### config.mk
export PLATFORM = asap7
export DESIGN_NAME = i2s_rx
export DESIGN_NICKNAME = d
export VERILOG_FILES = /design/src/rtl/i2s_rx.sv
export SDC_FILE = /design/constraint.sdc
export NUM_CORES = 1
export LEC_CHECK = 0
export BUFFER_PORTS_ARGS = -buffer_cell BUFx2_ASAP7_75t_R
export CAP_MARGIN = 0
export CELL_PAD_IN_SITES_DETAIL_PLACEMENT = 1
export CELL_PAD_IN_SITES_GLOBAL_PLACEMENT = 1
export CORE_ASPECT_RATIO = 0.5
export CORE_MARGIN = 3
export CORE_UTILIZATION = 40
export CORNER = TC
export CTS_CLUSTER_DIAMETER = 15
export DETAILED_ROUTE_END_ITERATION = 10
export GPL_TIMING_DRIVEN = 1
export PLACE_DENSITY = 0.68
export SLEW_MARGIN = 20
export SYNTH_ARGS = -nofsm -noshare
export SYNTH_HDL_FRONTEND = slang
export SYNTH_SLANG_ARGS = --single-unit
### constraint.sdc
# times in ps, capacitances in fF
create_clock -name clk_i -period 610 [get_ports clk_i]
set_clock_uncertainty 10 [all_clocks]
set_input_delay 61 -clock clk_i [delete_from_list [all_inputs] [get_ports clk_i]]
set_output_delay 61 -clock clk_i [all_outputs]
set_load 10 [all_outputs]
### src/rtl/i2s_rx.sv
// I2S receiver: samples bclk/lrclk/sdata through 2-flop synchronizers,
// deframes left/right words MSB first and queues {left, right} frames.
// Ports: clk_i, reset_i (async, active-high), bclk_i, lrclk_i, sdata_i,
//        ready_i, valid_o, data_l_o, data_r_o, overflow_o, frame_err_o,
//        overflow_cnt_o (only when I2S_RX_OVERFLOW_CNT_EN is defined).
module i2s_rx #(
    parameter int width_p = 16,
    parameter int depth_p = 4
) (
    input  logic               clk_i,
    input  logic               reset_i,
    input  logic               bclk_i,
    input  logic               lrclk_i,
    input  logic               sdata_i,
    input  logic               ready_i,
    output logic               valid_o,
    output logic [width_p-1:0] data_l_o,
    output logic [width_p-1:0] data_r_o,
    output logic               overflow_o,
    output logic               frame_err_o
`ifdef I2S_RX_OVERFLOW_CNT_EN
    ,
    output logic [15:0]        overflow_cnt_o
`endif
);

    localparam int aw_lp = $clog2(depth_p);
    localparam int cw_lp = $clog2(width_p + 1);

    typedef enum logic [1:0] {
        IDLE,
        DELAY,
        SHIFT,
        DISCARD
    } state_t;

    logic [1:0] bclk_sync;
    logic [1:0] lrclk_sync;
    logic [1:0] sdata_sync;
    logic       bclk_q;

    always_ff @(posedge clk_i or posedge reset_i) begin
        if (reset_i) begin
            bclk_sync  <= '0;
            lrclk_sync <= '0;
            sdata_sync <= '0;
            bclk_q     <= 1'b0;
        end else begin
            bclk_sync  <= {bclk_sync[0], bclk_i};
            lrclk_sync <= {lrclk_sync[0], lrclk_i};
            sdata_sync <= {sdata_sync[0], sdata_i};
            bclk_q     <= bclk_sync[1];
        end
    end

    logic sample;
    logic lr;
    logic sd;
    logic lr_q;
    logic lr_chg;

    assign sample = bclk_sync[1] & ~bclk_q;
    assign lr     = lrclk_sync[1];
    assign sd     = sdata_sync[1];
    assign lr_chg = sample && (lr != lr_q);

    state_t             state_q;
    logic               chan_q;
    logic [cw_lp-1:0]   cnt_q;
    logic [width_p-1:0] shift_q;
    logic [width_p-1:0] left_q;
    logic               frame_err_q;

    logic [width_p-1:0] shift_next;
    logic [width_p-1:0] word;
    logic [cw_lp-1:0]   fill;
    logic               last_bit;
    logic               done;
    logic               push;

    // The bit seen at an lrclk change is the LSB of the word just ending
    // (I2S one-bit delay), so a short slot still ends with a captured bit.
    assign shift_next = {shift_q[width_p-2:0], sd};
    assign last_bit   = (cnt_q == cw_lp'(width_p - 1));
    assign fill       = cw_lp'(width_p - 1) - cnt_q;
    assign word       = shift_next << fill;
    assign done       = sample && (state_q == SHIFT) && (lr_chg || last_bit);
    assign push       = done && chan_q;

    always_ff @(posedge clk_i or posedge reset_i) begin
        if (reset_i) begin
            state_q     <= IDLE;
            chan_q      <= 1'b0;
            cnt_q       <= '0;
            shift_q     <= '0;
            left_q      <= '0;
            lr_q        <= 1'b0;
            frame_err_q <= 1'b0;
        end else begin
            frame_err_q <= 1'b0;
            if (sample) begin
                lr_q <= lr;
            end
            unique case (state_q)
                IDLE: begin
                    if (lr_chg && !lr) begin
                        state_q <= DELAY;
                        chan_q  <= 1'b0;
                    end
                end
                // The delay bit was consumed at the change point; the
                // MSB arrives at the next sample point.
                DELAY: begin
                    state_q <= SHIFT;
                    cnt_q   <= '0;
                    shift_q <= '0;
                end
                SHIFT: begin
                    if (sample) begin
                        shift_q <= shift_next;
                        cnt_q   <= cnt_q + 1'b1;
                        if (done && !chan_q) begin
                            left_q <= word;
                        end
                        if (lr_chg) begin
                            frame_err_q <= !last_bit;
                            state_q     <= DELAY;
                            chan_q      <= lr;
                        end else if (last_bit) begin
                            state_q <= DISCARD;
                        end
                    end
                end
                DISCARD: begin
                    if (lr_chg) begin
                        state_q <= DELAY;
                        chan_q  <= lr;
                    end
                end
                default: state_q <= IDLE;
            endcase
        end
    end

    logic [2*width_p-1:0] mem_q [depth_p];
    logic [aw_lp:0]       wr_q;
    logic [aw_lp:0]       rd_q;
    logic                 full;
    logic                 pop;
    logic                 wr_en;
    logic                 overflow_q;

    assign full    = (wr_q[aw_lp] != rd_q[aw_lp]) &&
                     (wr_q[aw_lp-1:0] == rd_q[aw_lp-1:0]);
    assign valid_o = (wr_q != rd_q);
    assign pop     = valid_o && ready_i;
    assign wr_en   = push && (!full || pop);

    always_ff @(posedge clk_i or posedge reset_i) begin
        if (reset_i) begin
            wr_q       <= '0;
            rd_q       <= '0;
            overflow_q <= 1'b0;
            for (int i = 0; i < depth_p; i++) begin
                mem_q[i] <= '0;
            end
        end else begin
            overflow_q <= push && full && !pop;
            if (wr_en) begin
                mem_q[wr_q[aw_lp-1:0]] <= {left_q, word};
                wr_q <= wr_q + 1'b1;
            end
            if (pop) begin
                rd_q <= rd_q + 1'b1;
            end
        end
    end

    assign data_l_o    = mem_q[rd_q[aw_lp-1:0]][2*width_p-1:width_p];
    assign data_r_o    = mem_q[rd_q[aw_lp-1:0]][width_p-1:0];
    assign overflow_o  = overflow_q;
    assign frame_err_o = frame_err_q;

`ifdef I2S_RX_OVERFLOW_CNT_EN
    logic [15:0] ovf_cnt_q;

    always_ff @(posedge clk_i or posedge reset_i) begin
        if (reset_i) begin
            ovf_cnt_q <= '0;
        end else if (overflow_q && (ovf_cnt_q != 16'hFFFF)) begin
            ovf_cnt_q <= ovf_cnt_q + 16'd1;
        end
    end

    assign overflow_cnt_o = ovf_cnt_q;
`endif

endmodule
==> Implementation_results.wiki, run 1 <==
{| class="wikitable"
! Metric !! Value
|-
| Post-route clock period utilization || 77.2%
|-
| Min cycle time layout || 471 ps
|-
| Number of violations reported at the end of detailed-routing iteration 0 || around 260
|-
| Commonest non-fill, non-tap cells in the layout || 183 x DFFASRHQNx1, 183 x TIEHIx1, 97 x NAND2x1
|-
| Nature of the critical path endpoint || output port
|-
| Synth-to-layout area growth || 13.2%
|-
| Final Wtd Congestion || 0.568
|-
| Post-Synthesis Cell Area || approximately 140 µm²
|-
| Setup repair after global routing missed its margin || no
|-
| # clock sinks || 183
|-
| Max-slew violation count || 0
|-
| Pin count of the biggest net entering global routing || between 100 and 150
|-
| Number of cell rows || 48
|-
| Core Box Area || 344 µm²
|-
| Pint || about 1.1 mW
|-
| Vias in the first global route || between 8000 and 9000
|-
| Net Sw Frac || between 40% and 50%
|-
| Source-to-sink clock delay at the later pin of the worst-skew pair || just over 80 ps
|-
| Cell count after synthesis || 956
|-
| Maximum buffer depth of the clock tree || 2
|-
| Internal reg-to-reg setup slack || between 150 and 200 ps
|-
| Cts hold-fix bufs || 9
|-
| Sum of routed wire length over all layers || 3220 µm
|-
| Post-CTS setup-driven buffer insertion count || 0
|-
| Share of the synthesized area in the top cell type || a little under 50%
|-
| Distinct cell type count after synthesis || 38
|-
| Warnings, synthesis || 1
|-
| Fin Setup TNS || 0 ps
|-
| Share of layout cells above drive strength 1 || a little under a third
|-
| Count of state elements after synthesis || 183
|-
| Biggest cell delay along the critical path || 59 ps
|-
| Top Family by Delay on Critical Path || buffers and inverters
|-
| Logic gate share of total power || between 40% and 50%
|-
| WP buf/inv || 4
|-
| DR WL M3 || 1550 µm
|-
| Most used DFF post-synth || DFFASRHQNx1
|-
| Outcome || finished clean
|-
| Chip width || 32.6 µm
|-
| Average cell area after synthesis || ~0.15 µm²
|-
| DPL Wire Length || around 2200 µm
|-
| Count of pins on the block boundary || 41
|-
| GR Util All Layers || 6.19%
|-
| Wirelength per Cell || approximately 2.5 µm
|-
| Fraction of power consumed by the clock network || between 10% and 20%
|-
| Maximum ir drop on the vdd rail || 3400 µV
|-
| Cell with the biggest individual delay on the critical path || DFFASRHQNx1
|-
| Pin slew with the least headroom to its limit || approximately 230 ps
|-
| Number of port buffers || 40
|-
| Number of detailed-routing iterations run before antenna repair || 4
|-
| Largest fanout of any net on the critical path || 27
|-
| Asr flop ratio synth || between 90% and 100%
|-
| Vias/cell || about 7.4
|-
| Arrival time of data at the critical path endpoint || between 300 and 400 ps
|-
| Depth of the CTS H-tree || 4
|-
| Cell Chain, Critical Path || BUFx3 -> INVx1 -> BUFx3 -> OA211x2 -> AO21x1 -> BUFx2
|-
| Fraction of the core area covered by cells at the end of the flow || a little under half
|-
| Headroom to the max-slew limit || ~29%
|-
| Worst hold-check path type || in -> async
|-
| Total DRC errors in the routed layout || 0
|-
| Ranking of synthesized cells by area || DFFASRHQNx1 49%, NAND2x1 6.0%, AO21x1 5.9%
|-
| GRT Residual Overflow || 0
|-
| Least setup slack across all paths after layout || 139 ps
|-
| Power density relative to cell area || about 12000 nW/µm²
|-
| Type of the worst setup path || reg -> out
|-
| Setup-failing EPs final || 0
|-
| Wire length on M4 || 219 µm
|-
| CTS clock-pin slew for the worst setup and hold paths || between 15 and 20 ps
|-
| Power after layout || 1.87 mW
|-
| Sequential cell fraction of total power || between 30% and 40%
|-
| Sum of routed wire segments on M2 || between 1000 and 1500 µm
|-
| Net load switching power || just over 800 µW
|-
| Worst slack, placed || 169 ps
|-
| Number of diodes || 0
|-
| Library cell occupying the most area in the post-synthesis netlist || DFFASRHQNx1
|-
| Max-capacitance violation count || 0
|-
| Starting Density || 41.2%
|-
| Root buffer cell || BUFx8
|-
| Critical path data required time || between 500 and 600 ps
|-
| Cells resized by post-CTS repair || 0
|-
| CTS tree || done
|-
| Most used cell, CP || BUFx3
|-
| Height of the chip || around 19 µm
|-
| Hold violation count in the final report || 0
|-
| Num CTS Buffers || 17
|-
| Detail Route Antenna Nets || 0
|-
| Critical Path Source Type || register
|-
| Overall die area || around 630 µm²
|-
| Sequential share of the synthesized area || around half
|-
| Leakage power || roughly 120 nW
|-
| Net total in the final layout || roughly 1200
|-
| First-pass GRT wire length || ~5000 µm
|-
| Vias after detailed routing || roughly 9600
|-
| Highest Clock Rate || 2.12 GHz
|}
worst min-delay path, stage by stage:
cell,delay (ps)
BUFx2,15
BUFx2,20
INVx4,43
registers in the layout, summed over array words and instances (netlist names), 2 cells and up:
| name | count |
|---|---|
| mem_q | 128 |
| shift_q | 15 |
| lrclk_sync | 2 |
| state_q | 2 |
| cnt_q | 5 |
| rd_q | 3 |
| wr_q | 3 |
| left_q | 16 |
| bclk_sync | 2 |
| sdata_sync | 2 |
power by group through the flow:
stage / Sequential [mW] / Clock [mW] / Combinational (mW)
floorplan: 0.568 / 0 / 0.805
global placement: 0.580 / 0 / 0.924
detailed placement: 0.583 / 0 / 0.932
CTS: 0.577 / 0.376 / 0.935
global route: 0.584 / 0.389 / 0.970
finish: 0.575 / 0.372 / 0.926
kinds of logic (layout without fill, tap and decap cells):
| group | after synthesis | after routing | share of synthesized area (%) |
|---|---|---|---|
| AOI/OAI and AO/OA | 337 | 337 | 25.4 |
| xor gates and xnor gates | 9 | 9 | 1.02 |
| buffers and inverters | 139 | 170 | 6.36 |
| and+or+nand+nor | 287 | 287 | 18.1 |
| other | 1 | 183 | 0.0309 |
| DFF | 183 | 183 | 49.1 |
routing by layer:
| metal | GRT usage (%) | vias up | part of all wire, % |
|---|---|---|---|
| M7 | 0 | - | 0 |
| M6 | 0 | 0 | 0 |
| M5 | 1.26 | 0 | 1.9 |
| M4 | 1.46 | 69 | 6.8 |
| M3 | 12.1 | 411 | 48 |
| M2 | 15.2 | 5654 | 43 |
| M1 | - | 3442 | - |
cell type report:
class	count	area (µm²)
clock inverters	8	0.962
fillers	2181	184
clock buffers	23	6.21
flip-flops and latches	183	69.4
well taps	121	3.53
repair buffers	67	5.77
inverters	72	3.21
multi-input cells	633	63.0
tie cells	183	8.00
synthesized netlist by cell type, drive strengths merged, types with 3 or more instances:
cell type  number
DFFASRHQN     183
AO21          103
NAND2          97
AND2           73
INV            72
BUF            67
OA21           67
OA211          52
NOR2           49
AOI21          48
OR2            38
OAI21          37
AO32           16
AND3           13
OR3             8
XNOR2           7
AO221           4
AO22            4
AND4            3
OR4             3
worst paths after layout:
path,start,end,cells after the start
worst max-delay path,rd_q[0],data_r_o[14],6
worst min-delay path,reset_i,frame_err_o,3
worst max register to register,cnt_q[2],mem_q[66],6
worst min register to register,bclk_sync[0],bclk_sync[1],1
max in group asynchronous,reset_i,mem_q[121],5
min in group clk_i,sdata_i,sdata_sync[0],3
metrics by stage:
stage          cell area (µm²)  hold slack, ps  std cells
2_1_floorplan              149            36.6       1138
3_3_place_gp               152            37.0       1248
3_5_place_dp               152            37.2       1248
4_1_cts                    160            2.52       1288
5_1_grt                    160            3.28       1290
6_report                   160            4.61       1290
Power figures use the tool's default switching activity.
==> run 2, diff against run 1 <==
==> constraint.sdc (replaced) <==
# times in ps, capacitances in fF
create_clock -name clk_i -period 455 [get_ports clk_i]
set_clock_uncertainty 10 [all_clocks]
set_input_delay 45.5 -clock clk_i [delete_from_list [all_inputs] [get_ports clk_i]]
set_output_delay 45.5 -clock clk_i [all_outputs]
set_load 10 [all_outputs]
==> Implementation_results.wiki, run 2 (synthesized netlist as in run 1, its figures left out) <==
{| class="wikitable"
! Metric !! Value
|-
| Commonest non-fill, non-tap cells in the layout || 183 x DFFASRHQNx1, 183 x TIEHIx1, 97 x NAND2x1
|-
| Outcome || finished clean
|-
| Root buffer cell || BUFx8
|-
| Fraction of the core area covered by cells at the end of the flow || 47.0% (+0.46 points)
|-
| First-pass GRT wire length || 4980 µm (+0.54%)
|-
| Fraction of power consumed by the clock network || 20.0% (+0.2 points)
|-
| Number of violations reported at the end of detailed-routing iteration 0 || 187 (-28%)
|-
| Max-slew violation count || 0 (unchanged)
|-
| Top Family by Delay on Critical Path || buffers and inverters
|-
| Pint || 1.45 mW (+36%)
|-
| WP buf/inv || 4 (unchanged)
|-
| Sum of routed wire length over all layers || 3200 µm (-0.81%)
|-
| Starting Density || 41.2% (unchanged)
|-
| Cell Chain, Critical Path || BUFx12f -> INVx3 -> BUFx10 -> OAI21x1 -> AO21x1 -> BUFx2
|-
| Power density relative to cell area || 15700 nW/µm² (+34%)
|-
| Depth of the CTS H-tree || 4 (unchanged)
|-
| Final Wtd Congestion || 0.552 (-2.8%)
|-
| Maximum buffer depth of the clock tree || 2 (unchanged)
|-
| Largest registers || mem_q x128, left_q x16, shift_q x15
|-
| Sequential cell fraction of total power || 30.1% (-0.6 points)
|-
| Cell with the biggest individual delay on the critical path || DFFASRHQNx1
|-
| Net total in the final layout || 1174 (+0.95%)
|-
| Overall die area || 629 µm² (unchanged)
|-
| Count of pins on the block boundary || 41 (unchanged)
|-
| Vias after detailed routing || 9535 (-0.43%)
|-
| Max reg flops || 128 (unchanged)
|-
| Number of diodes || 0 (unchanged)
|-
| Combined flip-flop and latch cell area || 69.4 µm² (unchanged)
|-
| Wirelength per Cell || 2.46 µm (-1.6%)
|-
| Net Sw Frac || 42.8% (-0.31 points)
|-
| GRT Residual Overflow || 0 (unchanged)
|-
| # fillers || 2188 (+0.32%)
|-
| Maximum ir drop on the vdd rail || 4390 µV (+29%)
|-
| Min cycle time layout || between 400 and 500 ps
|-
| Number of cell rows || 48 (unchanged)
|-
| Critical Path Source Type || register
|-
| Total DRC errors in the routed layout || 0 (unchanged)
|-
| GR M2 Demand/Resource || 14.5% (-0.66 points)
|-
| Pin slew with the least headroom to its limit || 201 ps (-27.0 ps)
|-
| Post-route clock period utilization || a little over nine tenths
|-
| M3 track utilization from global routing || 12.6% (+0.53 points)
|-
| Vias/cell || 7.33 (-1.3%)
|-
| Arrival time of data at the critical path endpoint || 387 ps (-13 ps)
|-
| Number of detailed-routing iterations run before antenna repair || 4 (unchanged)
|-
| Largest register by flop count || mem_q
|-
| Net load switching power || 1.08 mW (+34%)
|-
| Internal reg-to-reg setup slack || 37 ps (-124 ps)
|-
| Detail Route Antenna Nets || 0 (unchanged)
|-
| Logic gate share of total power || 49.8% (+0.4 points)
|-
| Setup repair after global routing missed its margin || no
|-
| Most used routing layer || M2
|-
| Num CTS Buffers || 17 (unchanged)
|-
| Source-to-sink clock delay at the later pin of the worst-skew pair || 81 ps (-2 ps)
|-
| Biggest cell delay along the critical path || 72 ps (+13 ps)
|-
| Share of layout cells above drive strength 1 || 31.0% (+0.73 points)
|-
| Worst hold-check path type || in -> async
|-
| Pin count of the biggest net entering global routing || 99 (-13%)
|-
| Critical path data required time || 400 ps (-140 ps)
|-
| Leakage power || 119 nW (+2.5%)
|-
| Number of port buffers || 40 (unchanged)
|-
| Chip width || 32.6 µm (unchanged)
|-
| Highest Clock Rate || ~2.3 GHz
|-
| Core Box Area || 344 µm² (unchanged)
|-
| Hold violation count in the final report || 0 (unchanged)
|-
| Largest fanout of any net on the critical path || 98 (+260%)
|-
| Vias in the first global route || 9014 (+2.4%)
|-
| Height of the chip || 19.3 µm (unchanged)
|-
| Nature of the critical path endpoint || output port
|-
| GR Util All Layers || 6.20% (about the same)
|-
| Headroom to the max-slew limit || 37.1% (+8.4 points)
|-
| CTS tree || done
|-
| Synth-to-layout area growth || 14.3%
|-
| Area occupied by multi-input gates || 63.0 µm² (unchanged)
|-
| M4 demand-to-capacity share in global routing || 1.77% (+0.31 points)
|-
| DPL Wire Length || 2120 µm (-1.3%)
|-
| # clock sinks || 183 (unchanged)
|-
| Fin Setup TNS || 0 ps (unchanged)
|-
| CTS clock-pin slew for the worst setup and hold paths || 16 ps (about the same)
|-
| Max-capacitance violation count || 0 (unchanged)
|-
| Type of the worst setup path || reg -> out
|-
| Setup-failing EPs final || 0 (unchanged)
|}
==> run 2: layout make-up <==
class	count	area share, %
clock inverters	7	0.559
inverters	72	2.02
tie cells	183	4.95
flip-flops and latches	183	42.9
multi-input cells	633	39.0
repair buffers	78	4.43
well taps	121	2.18
clock buffers	24	3.97
==> run 2: power by group through the flow <==
stage | clock network (mW) | registers [mW] | logic (mW)
finish | 0.507 | 0.764 | 1.26
global route | 0.530 | 0.774 | 1.32
CTS | 0.513 | 0.765 | 1.27
detailed placement | 0 | 0.773 | 1.26
global placement | 0 | 0.770 | 1.25
floorplan | 0 | 0.760 | 1.08
==> run 2: worst min-delay path, delay by kind of cell <==
family,cells,cell delay (ps)
buffers and inverters,4,79
==> run 2: per-layer routing <==
metal / part of all wire [%] / routed length, µm
M2: 42 / 1340
M7: 0 / 0
M5: 1.3 / 43
M4: 6.5 / 207
M3: 50 / 1600
M6: 0 / 0
==> run 2: final timing paths <==
kind,startpoint,end,depth (start not counted)
min in group clk_i,bclk_i,bclk_sync[0],4
min,reset_i,wr_q[0],4
max,rd_q[1],data_l_o[14],6
min reg2reg,bclk_sync[0],bclk_sync[1],1
max in group asynchronous,reset_i,cnt_q[4],6
max reg2reg,rd_q[1],mem_q[83],8
==> run 2: timing repair <==
| item | CTS | global route |
|---|---|---|
| hold buffers | 12 | 1 |
| setup buffers | 0 | 1 |
| endpoints found under the hold margin | 31 | 35 |
| resized for setup | 4 | 11 |
| setup endpoints to repair | 32 | 32 |
==> run 2: through the flow <==
step                hold WS, ps  total power [mW]  instance area [µm²]  std cells  setup slack, ps
floorplan                  25.1              1.84                  149       1138              107
global placement           36.8              2.02                  153       1255             55.5
detailed placement         37.3              2.03                  153       1255             50.2
CTS                       0.807              2.54                  161       1298             2.60
global route              0.138              2.63                  162       1301             6.20
finish                     3.52              2.53                  162       1301             12.3
==> run 3, diff against run 2 <==
--- a/config.mk
+++ b/config.mk
@@ -17,6 +17,7 @@
 export DETAILED_ROUTE_END_ITERATION = 10
 export GPL_TIMING_DRIVEN = 1
 export PLACE_DENSITY = 0.68
+export REMOVE_ABC_BUFFERS = 1
 export SLEW_MARGIN = 20
 export SYNTH_ARGS = -nofsm -noshare
 export SYNTH_HDL_FRONTEND = slang
==> constraint.sdc (replaced) <==
# times in ps, capacitances in fF
create_clock -name clk_i -period 480 [get_ports clk_i]
set_clock_uncertainty 10 [all_clocks]
set_input_delay 48 -clock clk_i [delete_from_list [all_inputs] [get_ports clk_i]]
set_output_delay 48 -clock clk_i [all_outputs]
set_load 10 [all_outputs]
==> Implementation_results.wiki, run 3 (synthesized netlist as in run 1, its figures left out) <==
{| class="wikitable"
! Metric !! Value
|-
| Height of the chip || 19.3 µm (unchanged)
|-
| Commonest non-fill, non-tap cells in the layout || 183 x DFFASRHQNx1, 183 x TIEHIx1, 97 x NAND2x1
|-
| Synth-to-layout area growth || 13.4%
|-
| GR Util All Layers || 6.16% (-0.038 points)
|-
| Vias in the first global route || 9066 (+0.58%)
|-
| Pint || 1.36 mW (-6.1%)
|-
| Power density relative to cell area || 14900 nW/µm² (-5.2%)
|-
| Type of the worst setup path || reg -> out
|-
| Arrival time of data at the critical path endpoint || 399 ps (+12 ps)
|-
| Overall die area || 629 µm² (unchanged)
|-
| Detail Route Antenna Nets || 0 (unchanged)
|-
| Net load switching power || 1.02 mW (-5.8%)
|-
| Critical Path Source Type || register
|-
| Min cycle time layout || 457 ps
|-
| Headroom to the max-slew limit || 20.9% (-16 points)
|-
| Leakage power || 117 nW (-1.8%)
|-
| Final Wtd Congestion || 0.542 (-1.8%)
|-
| Max-capacitance violation count || 0 (unchanged)
|-
| # clock sinks || 183 (unchanged)
|-
| Max-slew violation count || 0 (unchanged)
|-
| Core Box Area || 344 µm² (unchanged)
|-
| Sum of routed wire length over all layers || 3180 µm (-0.41%)
|-
| Count of pins on the block boundary || 41 (unchanged)
|-
| Power after layout || 2.38 mW (-6.0%)
|-
| Cell Chain, Critical Path || BUFx6f -> OR2x2 -> OAI21x1 -> AO21x1 -> BUFx2
|-
| Setup repair after global routing missed its margin || no
|-
| Setup-failing EPs final || 0 (unchanged)
|-
| Number of cell rows || 48 (unchanged)
|-
| CTS clock-pin slew for the worst setup and hold paths || 13 ps (-2 ps)
|-
| Vias after detailed routing || 9623 (+0.92%)
|-
| Root buffer cell || BUFx8
|-
| CTS tree || done
|-
| Depth of the CTS H-tree || 4 (unchanged)
|-
| Source-to-sink clock delay at the later pin of the worst-skew pair || 81 ps (about the same)
|-
| Total DRC errors in the routed layout || 0 (unchanged)
|-
| Biggest cell delay along the critical path || 65 ps (-7 ps)
|-
| Outcome || finished clean
|-
| Num CTS Buffers || 17 (unchanged)
|-
| Highest Clock Rate || 2.19 GHz
|-
| Number of detailed-routing iterations run before antenna repair || 4 (unchanged)
|-
| WP buf/inv || 2 (-2)
|-
| Share of layout cells above drive strength 1 || 30.6% (-0.38 points)
|-
| Post-route clock period utilization || 95.3%
|-
| Cells resized by post-CTS repair || 0 (-4)
|-
| Number of diodes || 0 (unchanged)
|-
| Nature of the critical path endpoint || output port
|-
| Hold violation count in the final report || 0 (unchanged)
|-
| Wirelength per Cell || 2.46 µm (about the same)
|-
| Largest register by flop count || mem_q
|-
| GRT Residual Overflow || 0 (unchanged)
|-
| Net total in the final layout || 1168 (-0.51%)
|-
| Number of violations reported at the end of detailed-routing iteration 0 || 170 (-9.1%)
|-
| Logic gate share of total power || 49.4% (-0.4 points)
|-
| Fraction of power consumed by the clock network || 20.0% (about the same)
|-
| Largest fanout of any net on the critical path || 98 (unchanged)
|-
| Sequential cell fraction of total power || 30.5% (+0.4 points)
|-
| Largest registers || mem_q x128, left_q x16, shift_q x15
|-
| Chip width || 32.6 µm (unchanged)
|-
| Number of port buffers || 40 (unchanged)
|-
| Starting Density || 41.2% (unchanged)
|-
| Cell with the biggest individual delay on the critical path || DFFASRHQNx1
|-
| DPL Wire Length || 2090 µm (-1.6%)
|-
| Net Sw Frac || 42.9% (+0.056 points)
|-
| Top Family by Delay on Critical Path || buffers and inverters
|-
| Pin slew with the least headroom to its limit || 253 ps (+51.8 ps)
|-
| First-pass GRT wire length || 4980 µm (-0.14%)
|-
| Max reg flops || 128 (unchanged)
|-
| Maximum ir drop on the vdd rail || 5330 µV (+21%)
|-
| Maximum buffer depth of the clock tree || 2 (unchanged)
|-
| Critical path data required time || 422 ps (+22 ps)
|-
| Vias/cell || 7.43 (+1.3%)
|-
| Worst hold-check path type || in -> async
|-
| Pin count of the biggest net entering global routing || 99 (unchanged)
|-
| Fin Setup TNS || 0 ps (unchanged)
|}
==> run 3: cell count changes in the layout (fill, tap and decap cells not counted), sizes merged <==
| cell | delta |
|---|---|
| BUF | -6 |
| INV | +1 |
==> run 3: per-layer routing <==
metal  GRT usage [%]  up-vias  wire (µm)
M1                 -     3453          -
M2              14.7     5698       1330
M3              12.6      421       1580
M4              1.40       51        222
M5              1.05        0         43
M6                 0        0          0
M7                 0        -          0
==> run 3: metrics by stage <==
step                      instances  hold WS, ps  setup slack (ps)  instance area, µm²  utilization, %
after CTS                      1296         4.25              26.0                 160            46.7
final                          1296         4.96              22.8                 160            46.7
after global placement         1252         36.7              74.7                 152            44.3
after floorplan                1071         27.6              -293                 144               -
after global routing           1296         4.79              21.1                 160            46.7
after detailed placement       1252         37.6              65.8                 152            44.3
==> run 3: worst reg2reg max path, delay by kind of cell (launching register included) <==
kind                   cells  stage delay [ps]
AND/OR/NAND/NOR            4              195
flip-flops                 1               84
buffers and inverters      1               57
XOR/XNOR                   1               42
AO/OA/AOI/OAI              1               12
==> run 3: repair_timing <==
action,CTS,global route
setup buffers,0,0
hold buffers,12,0
hold endpoints to repair,60,0
==> run 3: area by class of cell <==
cell class	instances	area [µm²]
Inverter	72	3.21
Fill cell	2190	183
Tie cell	183	8.00
Tap cell	121	3.53
Clock buffer	24	6.39
Sequential cell	183	69.4
Timing Repair Buffer	72	5.95
Multi-Input combinational cell	633	63.0
Clock inverter	8	0.933
==> run 3: worst paths after layout <==
| kind | cells past startpoint | to | slack [ps] | start |
|---|---|---|---|---|
| setup reg to reg | 7 | mem_q[95] | 52 | wr_q[1] |
| setup / recovery | 5 | data_l_o[1] | 23 | rd_q[1] |
| max in group asynchronous | 4 | mem_q[11] | 311 | reset_i |
| min in group clk_i | 4 | lrclk_sync[0] | 10 | lrclk_i |
| hold / removal | 3 | state_q[0] | 5 | reset_i |
| hold reg to reg | 1 | bclk_sync[1] | 37 | bclk_sync[0] |
==> run 3: power groups by stage <==
stage	registers, mW	logic [mW]	clock network (mW)
after floorplan	0.788	0.937	0
after global placement	0.734	1.18	0
after detailed placement	0.737	1.18	0
after CTS	0.729	1.19	0.482
after global routing	0.738	1.24	0.498
final	0.728	1.18	0.477
